<file path="src/rtl/spi_slave_regs.sv">
// SPI mode-0 slave bridging a two-byte {RW, addr} / data frame onto a simple
// register strobe interface, with all SPI inputs resynchronised into clk.
module spi_slave_regs #(
    parameter int unsigned SYNC_STAGES = 2
) (
    input  logic       clk,
    input  logic       rst_n,
    input  logic       spi_sck,
    input  logic       spi_cs,
    input  logic       spi_mosi,
    output logic       spi_miso,
    output logic       spi_miso_oe,
    output logic [6:0] reg_addr,
    output logic [7:0] reg_wdata,
    output logic       reg_we,
    output logic       reg_re,
    input  logic [7:0] reg_rdata,
    output logic       frame_err
);

    typedef enum logic [1:0] {IDLE, CMD, DATA, HOLD} state_t;

    state_t                 state;
    state_t                 state_next;
    logic [SYNC_STAGES-1:0] sck_sync;
    logic [SYNC_STAGES-1:0] cs_sync;
    logic [SYNC_STAGES-1:0] mosi_sync;
    logic [SYNC_STAGES-1:0] fill;
    logic                   sck_s;
    logic                   cs_s;
    logic                   mosi_s;
    logic                   sck_d;
    logic                   armed;
    logic [2:0]             bit_cnt;
    logic [6:0]             rx_sr;
    logic [6:0]             tx_sr;
    logic                   rw;
    logic                   rd_load;
    logic                   we_pend;
    logic                   sck_rise;
    logic                   sck_fall;
    logic                   sample_c;
    logic                   cmd_done_c;
    logic                   data_done_c;
    logic                   tx_shift_c;
    logic                   abort_c;

    assign sck_s  = sck_sync[SYNC_STAGES-1];
    assign cs_s   = cs_sync[SYNC_STAGES-1];
    assign mosi_s = mosi_sync[SYNC_STAGES-1];

    // Edges only count while the synchronised chip select is asserted.
    assign sck_rise = sck_s & ~sck_d & ~cs_s;
    assign sck_fall = ~sck_s & sck_d & ~cs_s;

    // Input synchronisers; armed stays low after reset until cs is seen high,
    // so a frame already in progress at reset release is skipped.
    always_ff @(posedge clk or negedge rst_n) begin
        if (!rst_n) begin
            sck_sync  <= '0;
            cs_sync   <= '1;
            mosi_sync <= '0;
            fill      <= '0;
            sck_d     <= 1'b0;
            armed     <= 1'b0;
        end else begin
            sck_sync  <= {sck_sync[SYNC_STAGES-2:0], spi_sck};
            cs_sync   <= {cs_sync[SYNC_STAGES-2:0], spi_cs};
            mosi_sync <= {mosi_sync[SYNC_STAGES-2:0], spi_mosi};
            fill      <= {fill[SYNC_STAGES-2:0], 1'b1};
            sck_d     <= sck_s;
            armed     <= armed | (fill[SYNC_STAGES-1] & cs_s);
        end
    end

    always_ff @(posedge clk or negedge rst_n) begin
        if (!rst_n) state <= IDLE;
        else        state <= state_next;
    end

    always_comb begin
        state_next  = state;
        sample_c    = 1'b0;
        cmd_done_c  = 1'b0;
        data_done_c = 1'b0;
        tx_shift_c  = 1'b0;
        abort_c     = 1'b0;
        case (state)
            IDLE: begin
                if (armed && !cs_s) state_next = CMD;
            end
            CMD: begin
                if (cs_s) begin
                    state_next = IDLE;
                    abort_c    = 1'b1;
                end else if (sck_rise) begin
                    sample_c = 1'b1;
                    if (bit_cnt == 3'd7) begin
                        cmd_done_c = 1'b1;
                        state_next = DATA;
                    end
                end
            end
            DATA: begin
                if (cs_s) begin
                    state_next = IDLE;
                    abort_c    = 1'b1;
                end else begin
                    if (sck_rise) begin
                        sample_c = 1'b1;
                        if (bit_cnt == 3'd7) begin
                            data_done_c = 1'b1;
                            state_next  = HOLD;
                        end
                    end
                    // The fall before the first data rise keeps bit 7 on the line.
                    if (sck_fall && bit_cnt != 3'd0) tx_shift_c = 1'b1;
                end
            end
            HOLD: begin
                if (cs_s) state_next = IDLE;
            end
            default: state_next = IDLE;
        endcase
    end

    always_ff @(posedge clk or negedge rst_n) begin
        if (!rst_n) begin
            bit_cnt     <= 3'd0;
            rx_sr       <= 7'd0;
            tx_sr       <= 7'd0;
            rw          <= 1'b0;
            rd_load     <= 1'b0;
            we_pend     <= 1'b0;
            reg_addr    <= 7'd0;
            reg_wdata   <= 8'd0;
            reg_we      <= 1'b0;
            reg_re      <= 1'b0;
            frame_err   <= 1'b0;
            spi_miso    <= 1'b0;
            spi_miso_oe <= 1'b0;
        end else begin
            reg_we    <= we_pend;
            we_pend   <= 1'b0;
            reg_re    <= 1'b0;
            rd_load   <= reg_re;
            frame_err <= abort_c;
            if (state == IDLE) bit_cnt <= 3'd0;
            if (sample_c) begin
                rx_sr   <= {rx_sr[5:0], mosi_s};
                bit_cnt <= bit_cnt + 3'd1;
            end
            if (cmd_done_c) begin
                reg_addr <= {rx_sr[5:0], mosi_s};
                rw       <= rx_sr[6];
                reg_re   <= rx_sr[6];
            end
            if (data_done_c && !rw) begin
                reg_wdata <= {rx_sr, mosi_s};
                we_pend   <= 1'b1;
            end
            // Read data arrives the cycle after reg_re.
            if (rd_load && state == DATA && !cs_s) begin
                tx_sr       <= reg_rdata[6:0];
                spi_miso    <= reg_rdata[7];
                spi_miso_oe <= 1'b1;
            end
            if (tx_shift_c) begin
                tx_sr    <= {tx_sr[5:0], 1'b0};
                spi_miso <= tx_sr[6];
            end
            if (state_next == IDLE) begin
                spi_miso    <= 1'b0;
                spi_miso_oe <= 1'b0;
            end
        end
    end

endmodule

</file>
<file path="config.mk">
export PLATFORM = ihp-sg13g2
export DESIGN_NAME = spi_slave_regs
export DESIGN_NICKNAME = d
export VERILOG_FILES = /design/src/rtl/spi_slave_regs.sv
export SDC_FILE = /design/constraint.sdc
export NUM_CORES = 1
export LEC_CHECK = 0
export ABC_AREA = 1
export ABC_CLOCK_PERIOD_IN_PS = 1200
export BUFFER_PORTS_ARGS = -buffer_cell sg13g2_buf_2
export CORE_MARGIN = 35
export CORE_UTILIZATION = 50
export CTS_BUF_LIST = sg13g2_buf_16
export CTS_CLUSTER_SIZE = 6
export DETAILED_ROUTE_END_ITERATION = 10
export PLACE_DENSITY = 0.77
export SETUP_SLACK_MARGIN = 0.4
export SLEW_MARGIN = 10
export SYNTH_ARGS = -nofsm -noshare
export SYNTH_HDL_FRONTEND = slang
export SYNTH_SLANG_ARGS = --single-unit
</file>
<file path="constraint.sdc">
create_clock -name clk -period 1.2 [get_ports clk]
set_clock_uncertainty 0.15 [all_clocks]
set_input_delay 0.24 -clock clk [delete_from_list [all_inputs] [get_ports clk]]
set_output_delay 0.24 -clock clk [all_outputs]
set_load 0.05 [all_outputs]
</file>
==> results_dict.tcl, run 1 <==
set metrics [dict create \
    dieHeight_um 157 \
    tightest_slew_ns 0.214 \
    intPower_mw 3.58 \
    status "completed" \
    fin_crit_sh_pct 95.1 \
    route.detailed.drc 0 \
    num_io_pins 33 \
    drt-pass1-iter-count 4 \
    ir_drop_mv 8.71 \
    clockBufferDepth 2 \
    fin_cells 301 \
    cts_buffers 9 \
    arrival_ns 1.03 \
    start_util_pct 52.5 \
    whs_path_depth 1 \
    powerDensity_nw_per_um2 760 \
    n_tap_cell 0 \
    clkTransAtPathRegs_ns 0.02 \
    grtUsageTotal_pct 4.05 \
    p_clk_share_pct 38.2 \
    p_comb_share_pct 4.1 \
    yosysWarnings 1 \
    r2r_cells 8 \
    antenna_cells 0 \
    antenna_found_initial 0 \
    synth_fp_nets 208 \
    via_per_inst 5.40 \
    top_layer "Metal4" \
    worstPathMaxFanout 5 \
    die_x_um 157 \
    syn_avg_cell_area_um2 19.3 \
    core_um2 7190 \
    synth_seq_cells 52 \
    placed_area_um2 4230 \
    metal2_length_mm 4.37 \
    end_kind "register" \
    via_count 1624 \
    clock-root-buffer "buf_16" \
    wl_metal4_um 117 \
    numPortBuffers 32 \
    metal3WireLength_mm 3.00 \
    cts_tree "built" \
    cts.sinks 52 \
    cap_violations 0 \
    ys_seq_area_share_pct 67.6 \
    netSwitchingFraction_pct 15.0 \
    syn_to_final_growth_pct 46.8 \
    dpl.hpwl_mm 4.90 \
    hold_class "in2reg" \
    cp-start-kind "register" \
    rsz0062_at_grt "true" \
    setup_viol 0 \
    drv_fanout 0 \
    relSlewSlack_pct 91.4 \
    ant_nets 0 \
    first_global_vias 1663 \
    synth_top_cell_by_area "dfrbpq_1" \
    design.die.area_um2 24600 \
    period_needed_ns 1.14 \
    finalHoldViolCount 0 \
    wl_mm 7.49 \
    drt-wirelength-per-cell_um 24.9 \
    slew_viol_final 0 \
    synthTopCellsByCount "dfrbpq_1 (52), nand2_1 (37), inv_1 (19), o21ai_1 (19), nand3_1 (15)" \
    synth_area_um2 3770 \
    path_class "reg2reg" \
    fin_area_um2 5540 \
    grt_pass1_wl_mm 11.0 \
    yosysUniqueCellTypes 25 \
    p_seq_share_pct 57.7 \
    drt-initial-drc-count 124 \
    drive_gt1_share_pct 42.2 \
    post-synth-top-count-cell "dfrbpq_1" \
    synthCells 195 \
    final_nets 310 \
    clkLatencyLatePin_ns 0.17 \
    p_leak_nw 165 \
    p_sw_uw 629 \
    placed_cells 243 \
    fmax_mhz 876 \
    grt_start_max_net_pins 9 \
    std_cell_rows 22 \
    fillers 267 \
    htreeDepth 3 \
    gp_congestion 0.502 \
    required_ns 1.09 \
    synth_area_leaders "dfrbpq_1 (68%), nand2_1 (7.1%), o21ai_1 (4.6%), nand3_1 (3.6%), inv_1 (2.7%)" \
    grt_remaining_overflow 0 \
    synth_top_cell_area_share_pct 67.6 \
    synthFlopType "dfrbpq_1" \
    power_mw 4.21 \
    tns_ns 0 \
]
==> final cells by class <==
type / instances / area (um2) / area share, %
timing repair buffer: 96 / 1260 / 22.7
tie: 1 / 7.26 / 0.131
clock buffer: 9 / 408 / 7.37
clock inverter: 6 / 32.7 / 0.590
inverter: 20 / 120 / 2.16
sequential: 52 / 2590 / 46.8
multi-input combinational: 117 / 1120 / 20.2
==> worst paths after layout <==
| path | slack, ns | startpoint | end |
|---|---|---|---|
| setup / recovery | 0.06 | cs_sync[1] | reg_addr[6] |
| hold / removal | 0.02 | spi_mosi | mosi_sync[0] |
| setup reg to reg | 0.06 | cs_sync[1] | reg_addr[6] |
| hold reg to reg | 0.04 | sck_sync[0] | sck_sync[1] |
| max in group asynchronous | 0.43 | rst_n | mosi_sync[1] |
| min in group asynchronous | 0.18 | rst_n | rx_sr[3] |
==> power by group through the flow <==
stage / clock (mW) / sequential, mW / combinational, mW
6_report: 1.61 / 2.43 / 0.174
5_1_grt: 1.68 / 2.43 / 0.193
4_1_cts: 1.62 / 2.42 / 0.161
3_5_place_dp: 0 / 2.44 / 0.138
3_3_place_gp: 0 / 2.44 / 0.133
2_1_floorplan: 0 / 2.44 / 0.0668
==> cells in the final DEF, fill, tap and decap left out <==
cell type,synthesis,final
inv_1,19,22
nor3_2,2,2
buf_2,2,27
and2_1,1,1
nand3_1,15,15
nor4_2,0,1
buf_16,0,10
o21ai_1,19,19
buf_4,1,1
nor2_1,9,3
dfrbpq_1,52,27
nand2b_1,4,4
nor2b_1,3,2
a21o_1,1,1
a21oi_2,2,4
inv_2,1,3
nand2_1,37,29
tiehi,1,1
xor2_1,1,1
inv_4,0,1
buf_8,1,28
nor2_2,6,12
buf_1,1,38
a21oi_1,10,8
dfrbpq_2,0,25
dlygate4sd3_1,0,1
nand3b_1,2,2
nand2_2,3,11
nor2b_2,1,2
==> kinds of logic after synthesis <==
kind of cell	after synthesis	synth area share, %
compound gates	32	8.08
simple gates	84	19.2
buf+inv	25	4.62
xor+xnor	1	0.385
other cells	1	0.192
flops	52	67.6
==> flip-flops by register name, indices dropped and copies added (netlist names), 2 cells and up <==
| signal | flops |
|---|---|
| reg_wdata | 8 |
| reg_addr | 7 |
| rx_sr | 7 |
| tx_sr | 7 |
| bit_cnt | 3 |
| cs_sync | 2 |
| fill | 2 |
| mosi_sync | 2 |
| sck_sync | 2 |
| state | 2 |
==> routing by layer <==
metal / vias to the layer above / GRT usage (%)
Metal4: 0 / 0
Metal1: 880 / -
Metal2: 722 / 10.7
Metal5: - / 0
Metal3: 22 / 6.03
==> through the flow <==
step           setup slack (ns)  utilization, %  hold WS (ns)
6_report                 0.0590            77.0        0.0190
5_1_grt                 0.00262            77.0        0.0111
4_1_cts                  0.0810            73.9       0.00186
3_5_place_dp           -0.00616            58.9        0.0342
3_3_place_gp             0.0836            58.9        0.0339
2_1_floorplan             0.122               -        0.0336
==> critical path, cell delays in order, from the launching register on <==
cell and delay (ns):
dfrbpq_2 0.21, nand2_2 0.05, nor2_2 0.08, nand2_2 0.09, nor3_2 0.14, buf_2 0.12, buf_8 0.08, nor2_1 0.03
a21oi_1 0.07
==> repair_timing <==
item                                    in CTS  in global routing
endpoints found under the setup margin      60                 64
resized for setup                           82                 23
hold buffers                                 0                  1
setup buffers                               30                 12
hold endpoints to repair                     0                  1
pin swaps                                    7                 13
Note: power is estimated with default switching activity, not from simulation.
==> run 2, diff against run 1 <==
==> constraint.sdc (replaced) <==
create_clock -name clk -period 1.2 [get_ports clk]
set_clock_uncertainty 0.15 [all_clocks]
set_input_delay 0 -clock clk [delete_from_list [all_inputs] [get_ports clk]]
set_output_delay 0 -clock clk [all_outputs]
set_load 0.05 [all_outputs]
==> results_dict.tcl, run 2 (synthesis results as in run 1) <==
set metrics [dict create \
    cp-startpoint "cs_sync[1]" \
    clkLatencyLatePin_ns 0.16 \
    period_needed_ns 1.14 \
    htreeDepth 3 \
    first_global_vias 1728 \
    fin_crit_sh_pct 94.9 \
    largest_reg_flops 8 \
    via_count 1666 \
    via_per_inst 5.44 \
    intPower_mw 3.59 \
    route.detailed.drc 0 \
    dpl_worst_slack_ns -0.00710 \
    num_io_pins 33 \
    cts_buffers 9 \
    cts.sinks 52 \
    drt-initial-drc-count 84 \
    fillers 286 \
    required_ns 1.08 \
    cts_tree "built" \
    dpl.hpwl_mm 4.89 \
    ir_drop_mv 8.55 \
    slew_viol_final 0 \
    end_kind "register" \
    grtUsageTotal_pct 4.08 \
    clockBufferDepth 2 \
    netSwitchingFraction_pct 15.2 \
    layout.cells.most_common "dfrbpq_1" \
    drt-wirelength-per-cell_um 24.9 \
    tns_ns 0 \
    drv_fanout 0 \
    clock-root-buffer "buf_16" \
    drt-pass1-iter-count 4 \
    design.die.area_um2 24600 \
    r2r-end "reg_wdata[5]" \
    p_sw_uw 642 \
    p_clk_share_pct 38.2 \
    relSlewSlack_pct 91.0 \
    reg2reg_slack_ns 0.06 \
    gp_congestion 0.499 \
    grt_pass1_wl_mm 11.1 \
    fin_hold_ws_ns 0.0247 \
    max_flop_register "reg_wdata" \
    hold_class "in2async" \
    die_x_um 157 \
    path_class "reg2reg" \
    layout_common_cells "dfrbpq_1 (45), buf_2 (43), buf_1 (37), nand2_1 (24), inv_1 (23)" \
    p_leak_nw 163 \
    std_cell_rows 22 \
    powerDensity_nw_per_um2 788 \
    drive_gt1_share_pct 36.9 \
    placed_area_um2 4180 \
    worst_slack_ns 0.0615 \
    n_tap_cell 0 \
    finalHoldViolCount 0 \
    cp-start-kind "register" \
    arrival_ns 1.02 \
    r2r_cells 7 \
    antenna_found_initial 0 \
    cap_violations 0 \
    fmax_mhz 878 \
    p_seq_share_pct 57.3 \
    worstReg2RegStart "cs_sync[1]" \
    grt_start_max_net_pins 9 \
    core_um2 7190 \
    start_util_pct 52.5 \
    antenna_cells 0 \
    dieHeight_um 157 \
    tightest_slew_ns 0.226 \
    worstPathMaxFanout 5 \
    p_comb_share_pct 4.5 \
    rsz0062_at_grt "true" \
    wl_mm 7.62 \
    ant_nets 0 \
    fin_area_um2 5370 \
    setup_viol 0 \
    status "completed" \
    final_nets 314 \
    syn_to_final_growth_pct 42.5 \
    grt_remaining_overflow 0 \
    clkTransAtPathRegs_ns 0.02 \
    numPortBuffers 32 \
]
[run 2: cell count changes in the layout (fill, tap and decap cells not counted), sizes merged]
cell,previous run,this run
buf,104,97
inv,26,27
dlygate4sd3,1,12
[run 2: worst max path at each step]
stage                     cells past startpoint           end  slack, ns
after floorplan                               7   reg_addr[4]       0.12
after global placement                        7   reg_addr[6]       0.04
after detailed placement                      7   reg_addr[3]     -0.007
after CTS                                     7  reg_wdata[3]       0.09
after global routing                          7  reg_wdata[5]      -0.01
final                                         7  reg_wdata[5]       0.06
[run 2: metal layers]
layer / routed length, um / GRT usage (%) / up-vias
Metal5: 0 / 0 / -
Metal4: 186 / 0 / 0
Metal3: 3220 / 6.50 / 36
Metal2: 4220 / 10.2 / 738
Metal1: - / - / 892
[run 2: power by group through the flow]
stage	clock network (mW)	logic, mW	registers (mW)
global placement	0	0.127	2.44
global route	1.70	0.209	2.43
floorplan	0	0.0668	2.44
detailed placement	0	0.131	2.44
finish	1.62	0.190	2.42
CTS	1.63	0.175	2.42
[run 2: layout make-up]
type | instances | area [um2] | share of cell area (%)
tie | 1 | 7.26 | 0.135
multi-input combinational | 117 | 1160 | 21.6
timing repair buffer | 100 | 1080 | 20.1
sequential | 52 | 2560 | 47.7
clock inverter | 7 | 38.1 | 0.709
inverter | 20 | 120 | 2.23
clock buffer | 9 | 408 | 7.60
[run 2: critical path, cell delays in order, from the launching register on]
cell,delay [ns]
dfrbpq_2,0.21
nand2_2,0.07
nor2_2,0.07
nand2_2,0.09
inv_2,0.03
nand3b_1,0.15
buf_2,0.14
o21ai_1,0.10
[run 2: what timing repair did]
item | 4_1_cts | 5_1_grt
hold endpoints to repair | 12 | 0
endpoints found under the setup margin | 39 | 40
hold buffers | 12 | 0
pin swaps | 14 | 17
setup buffers | 28 | 6
resized for setup | 27 | 29
cloned | 0 | 0
[run 2: per-stage QoR]
step                total power, mW  instances  utilization, %
CTS                            4.23        300            72.0
global placement               2.56        243            58.1
global route                   4.33        306            74.8
finish                         4.23        306            74.8
floorplan                      2.50        195               -
detailed placement             2.57        244            58.2
==> run 3, diff against run 2 <==
- ABC_CLOCK_PERIOD_IN_PS: 1200 -> 1100
- CORE_UTILIZATION: 50 -> 55
- PLACE_DENSITY: 0.77 -> 0.8
- clock period: 1.2 -> 1.1 ns (I/O delays scaled with it)
==> results_dict.tcl, run 3 (synthesis results as in run 1) <==
set metrics [dict create \
    path_class "reg2reg" \
    grt_start_max_net_pins 9 \
    first_global_vias 1588 \
    path_cells "nand2_2 -> nor2b_2 -> nand2_2 -> buf_1 -> nor3_2 -> buf_1 -> buf_2 -> nand2b_1 -> nand2b_1" \
    fmax_mhz 824 \
    max_flop_register "reg_wdata" \
    syn_to_final_growth_pct 38.6 \
    multi_input_area_um2 1150 \
    worstPathMaxFanout 4 \
    final_nets 301 \
    finalHoldViolCount 3 \
    cts_tree "built" \
    std_cell_rows 21 \
    design.die.area_um2 23300 \
    setup_viol 19 \
    gp_congestion 0.521 \
    fin_crit_sh_pct 110 \
    r2r-end "rw" \
    hold_buffers 11 \
    tns_ns -1.12 \
    drv_fanout 0 \
    drt-pass1-iter-count 4 \
    intPower_mw 3.90 \
    worst_slack_ns -0.113 \
    grtUsageTotal_pct 4.03 \
    period_needed_ns 1.21 \
    dieHeight_um 153 \
    clock-root-buffer "buf_16" \
    via_per_inst 5.73 \
    cp-start-kind "register" \
    grt_pass1_wl_mm 10.4 \
    drt-initial-drc-count 45 \
    cap_violations 0 \
    antenna_found_initial 0 \
    r2r_cells 9 \
    end_kind "register" \
    cpPeakStageDelay_ns 0.20 \
    p_clk_share_pct 38.0 \
    hold_class "in2reg" \
    arrival_ns 1.11 \
    wl_mm 7.71 \
    worstReg2RegStart "bit_cnt[0]" \
    ir_drop_mv 13.2 \
    antenna_cells 0 \
    power_mw 4.59 \
    slew_viol_final 0 \
    netSwitchingFraction_pct 15.0 \
    n_tap_cell 0 \
    start_util_pct 57.5 \
    required_ns 0.99 \
    num_io_pins 33 \
    violations "negative hold slack, negative setup slack" \
    clockBufferDepth 2 \
    core_um2 6550 \
    largest_reg_flops 8 \
    p_seq_share_pct 57.8 \
    clkLatencyLatePin_ns 0.16 \
    final_core_util_pct 79.8 \
    cts_buffers 9 \
    endpoint "rw" \
    relSlewSlack_pct 91.2 \
    cp-startpoint "bit_cnt[0]" \
    slowest_stage "dfrbpq_2" \
    die_x_um 153 \
    p_comb_share_pct 4.2 \
    cts.sinks 52 \
    p_leak_nw 135 \
    drt-wirelength-per-cell_um 26.5 \
    status "complete, but fails checks" \
    fillers 232 \
    clkTransAtPathRegs_ns 0.02 \
    numPortBuffers 32 \
    rsz0062_at_grt "true" \
    route.detailed.drc 0 \
    powerDensity_nw_per_um2 878 \
    ant_nets 0 \
    regArea_um2 2560 \
    reg2reg_slack_ns -0.11 \
    fin_hold_ws_ns -0.0765 \
    p_sw_uw 688 \
    layout_common_cells "dfrbpq_1 (47), buf_2 (43), nand2_1 (23), buf_1 (22), inv_1 (21)" \
    tightest_slew_ns 0.220 \
    grt_remaining_overflow 0 \
    drive_gt1_share_pct 38.5 \
    layout.cells.most_common "dfrbpq_1" \
    htreeDepth 3 \
    via_count 1666 \
    dpl.hpwl_mm 4.83 \
]
[run 3: cell count changes in the layout (fill, tap and decap cells not counted), moves of 3 or more]
cell     before  now
a21oi_1       4    7
a21oi_2       8    5
buf_1        37   22
buf_8         5    8
[run 3: area by class of cell]
type / count / share of cell area [%]
flip-flops and latches: 52 / 48.9
multi-input cells: 117 / 22.0
repair buffers: 87 / 18.4
clock buffers: 9 / 7.81
inverters: 20 / 2.29
clock inverters: 5 / 0.521
tie cells: 1 / 0.139
[run 3: worst min-delay path by stage]
stage	end	startpoint	slack, ns	depth (start not counted)
2_1_floorplan	mosi_sync[0]	spi_mosi	-0.12	0
3_3_place_gp	sck_sync[0]	spi_sck	-0.06	1
3_5_place_dp	sck_sync[0]	spi_sck	-0.06	1
4_1_cts	tx_sr[4]	reg_rdata[4]	-0.07	3
5_1_grt	tx_sr[3]	reg_rdata[3]	-0.06	3
6_report	tx_sr[3]	reg_rdata[3]	-0.08	3
[run 3: power by group through the flow]
stage                     Sequential, mW  Combinational (mW)  Clock, mW
final                               2.65               0.194       1.74
after global routing                2.66               0.215       1.82
after CTS                           2.65               0.176       1.76
after detailed placement            2.66               0.148          0
after global placement              2.66               0.142          0
after floorplan                     2.66              0.0729          0
[run 3: timing repair]
item                                   4_1_cts  5_1_grt
endpoints found under the hold margin       15        3
pin swaps                                    7       19
resized for setup                           11       38
setup buffers                                9       13
setup endpoints to repair                   40       43
[run 3: worst max-delay path: cells and delay by family (launching register included)]
family | cells | cell delay, ns
and+or+nand+nor | 6 | 0.43
buffers and inverters | 3 | 0.31
DFF | 1 | 0.20
[run 3: metrics by stage]
stage                     hold WS (ns)  std cells  setup slack [ns]  area (um2)
after global placement         -0.0578        244           -0.0866        4210
after global routing           -0.0640        291            -0.174        5230
after CTS                      -0.0693        278           0.00271        4960
after detailed placement       -0.0565        244            -0.102        4210
final                          -0.0765        291            -0.113        5230
after floorplan                 -0.118        195            0.0223        3800
[run 3: routing by layer]
metal   track usage (%)  vias to the layer above  wire, um
Metal1                -                      857         -
Metal2             10.0                      770      4400
Metal3             6.46                       39      3080
Metal4                0                        0       226
Metal5                0                        -         0
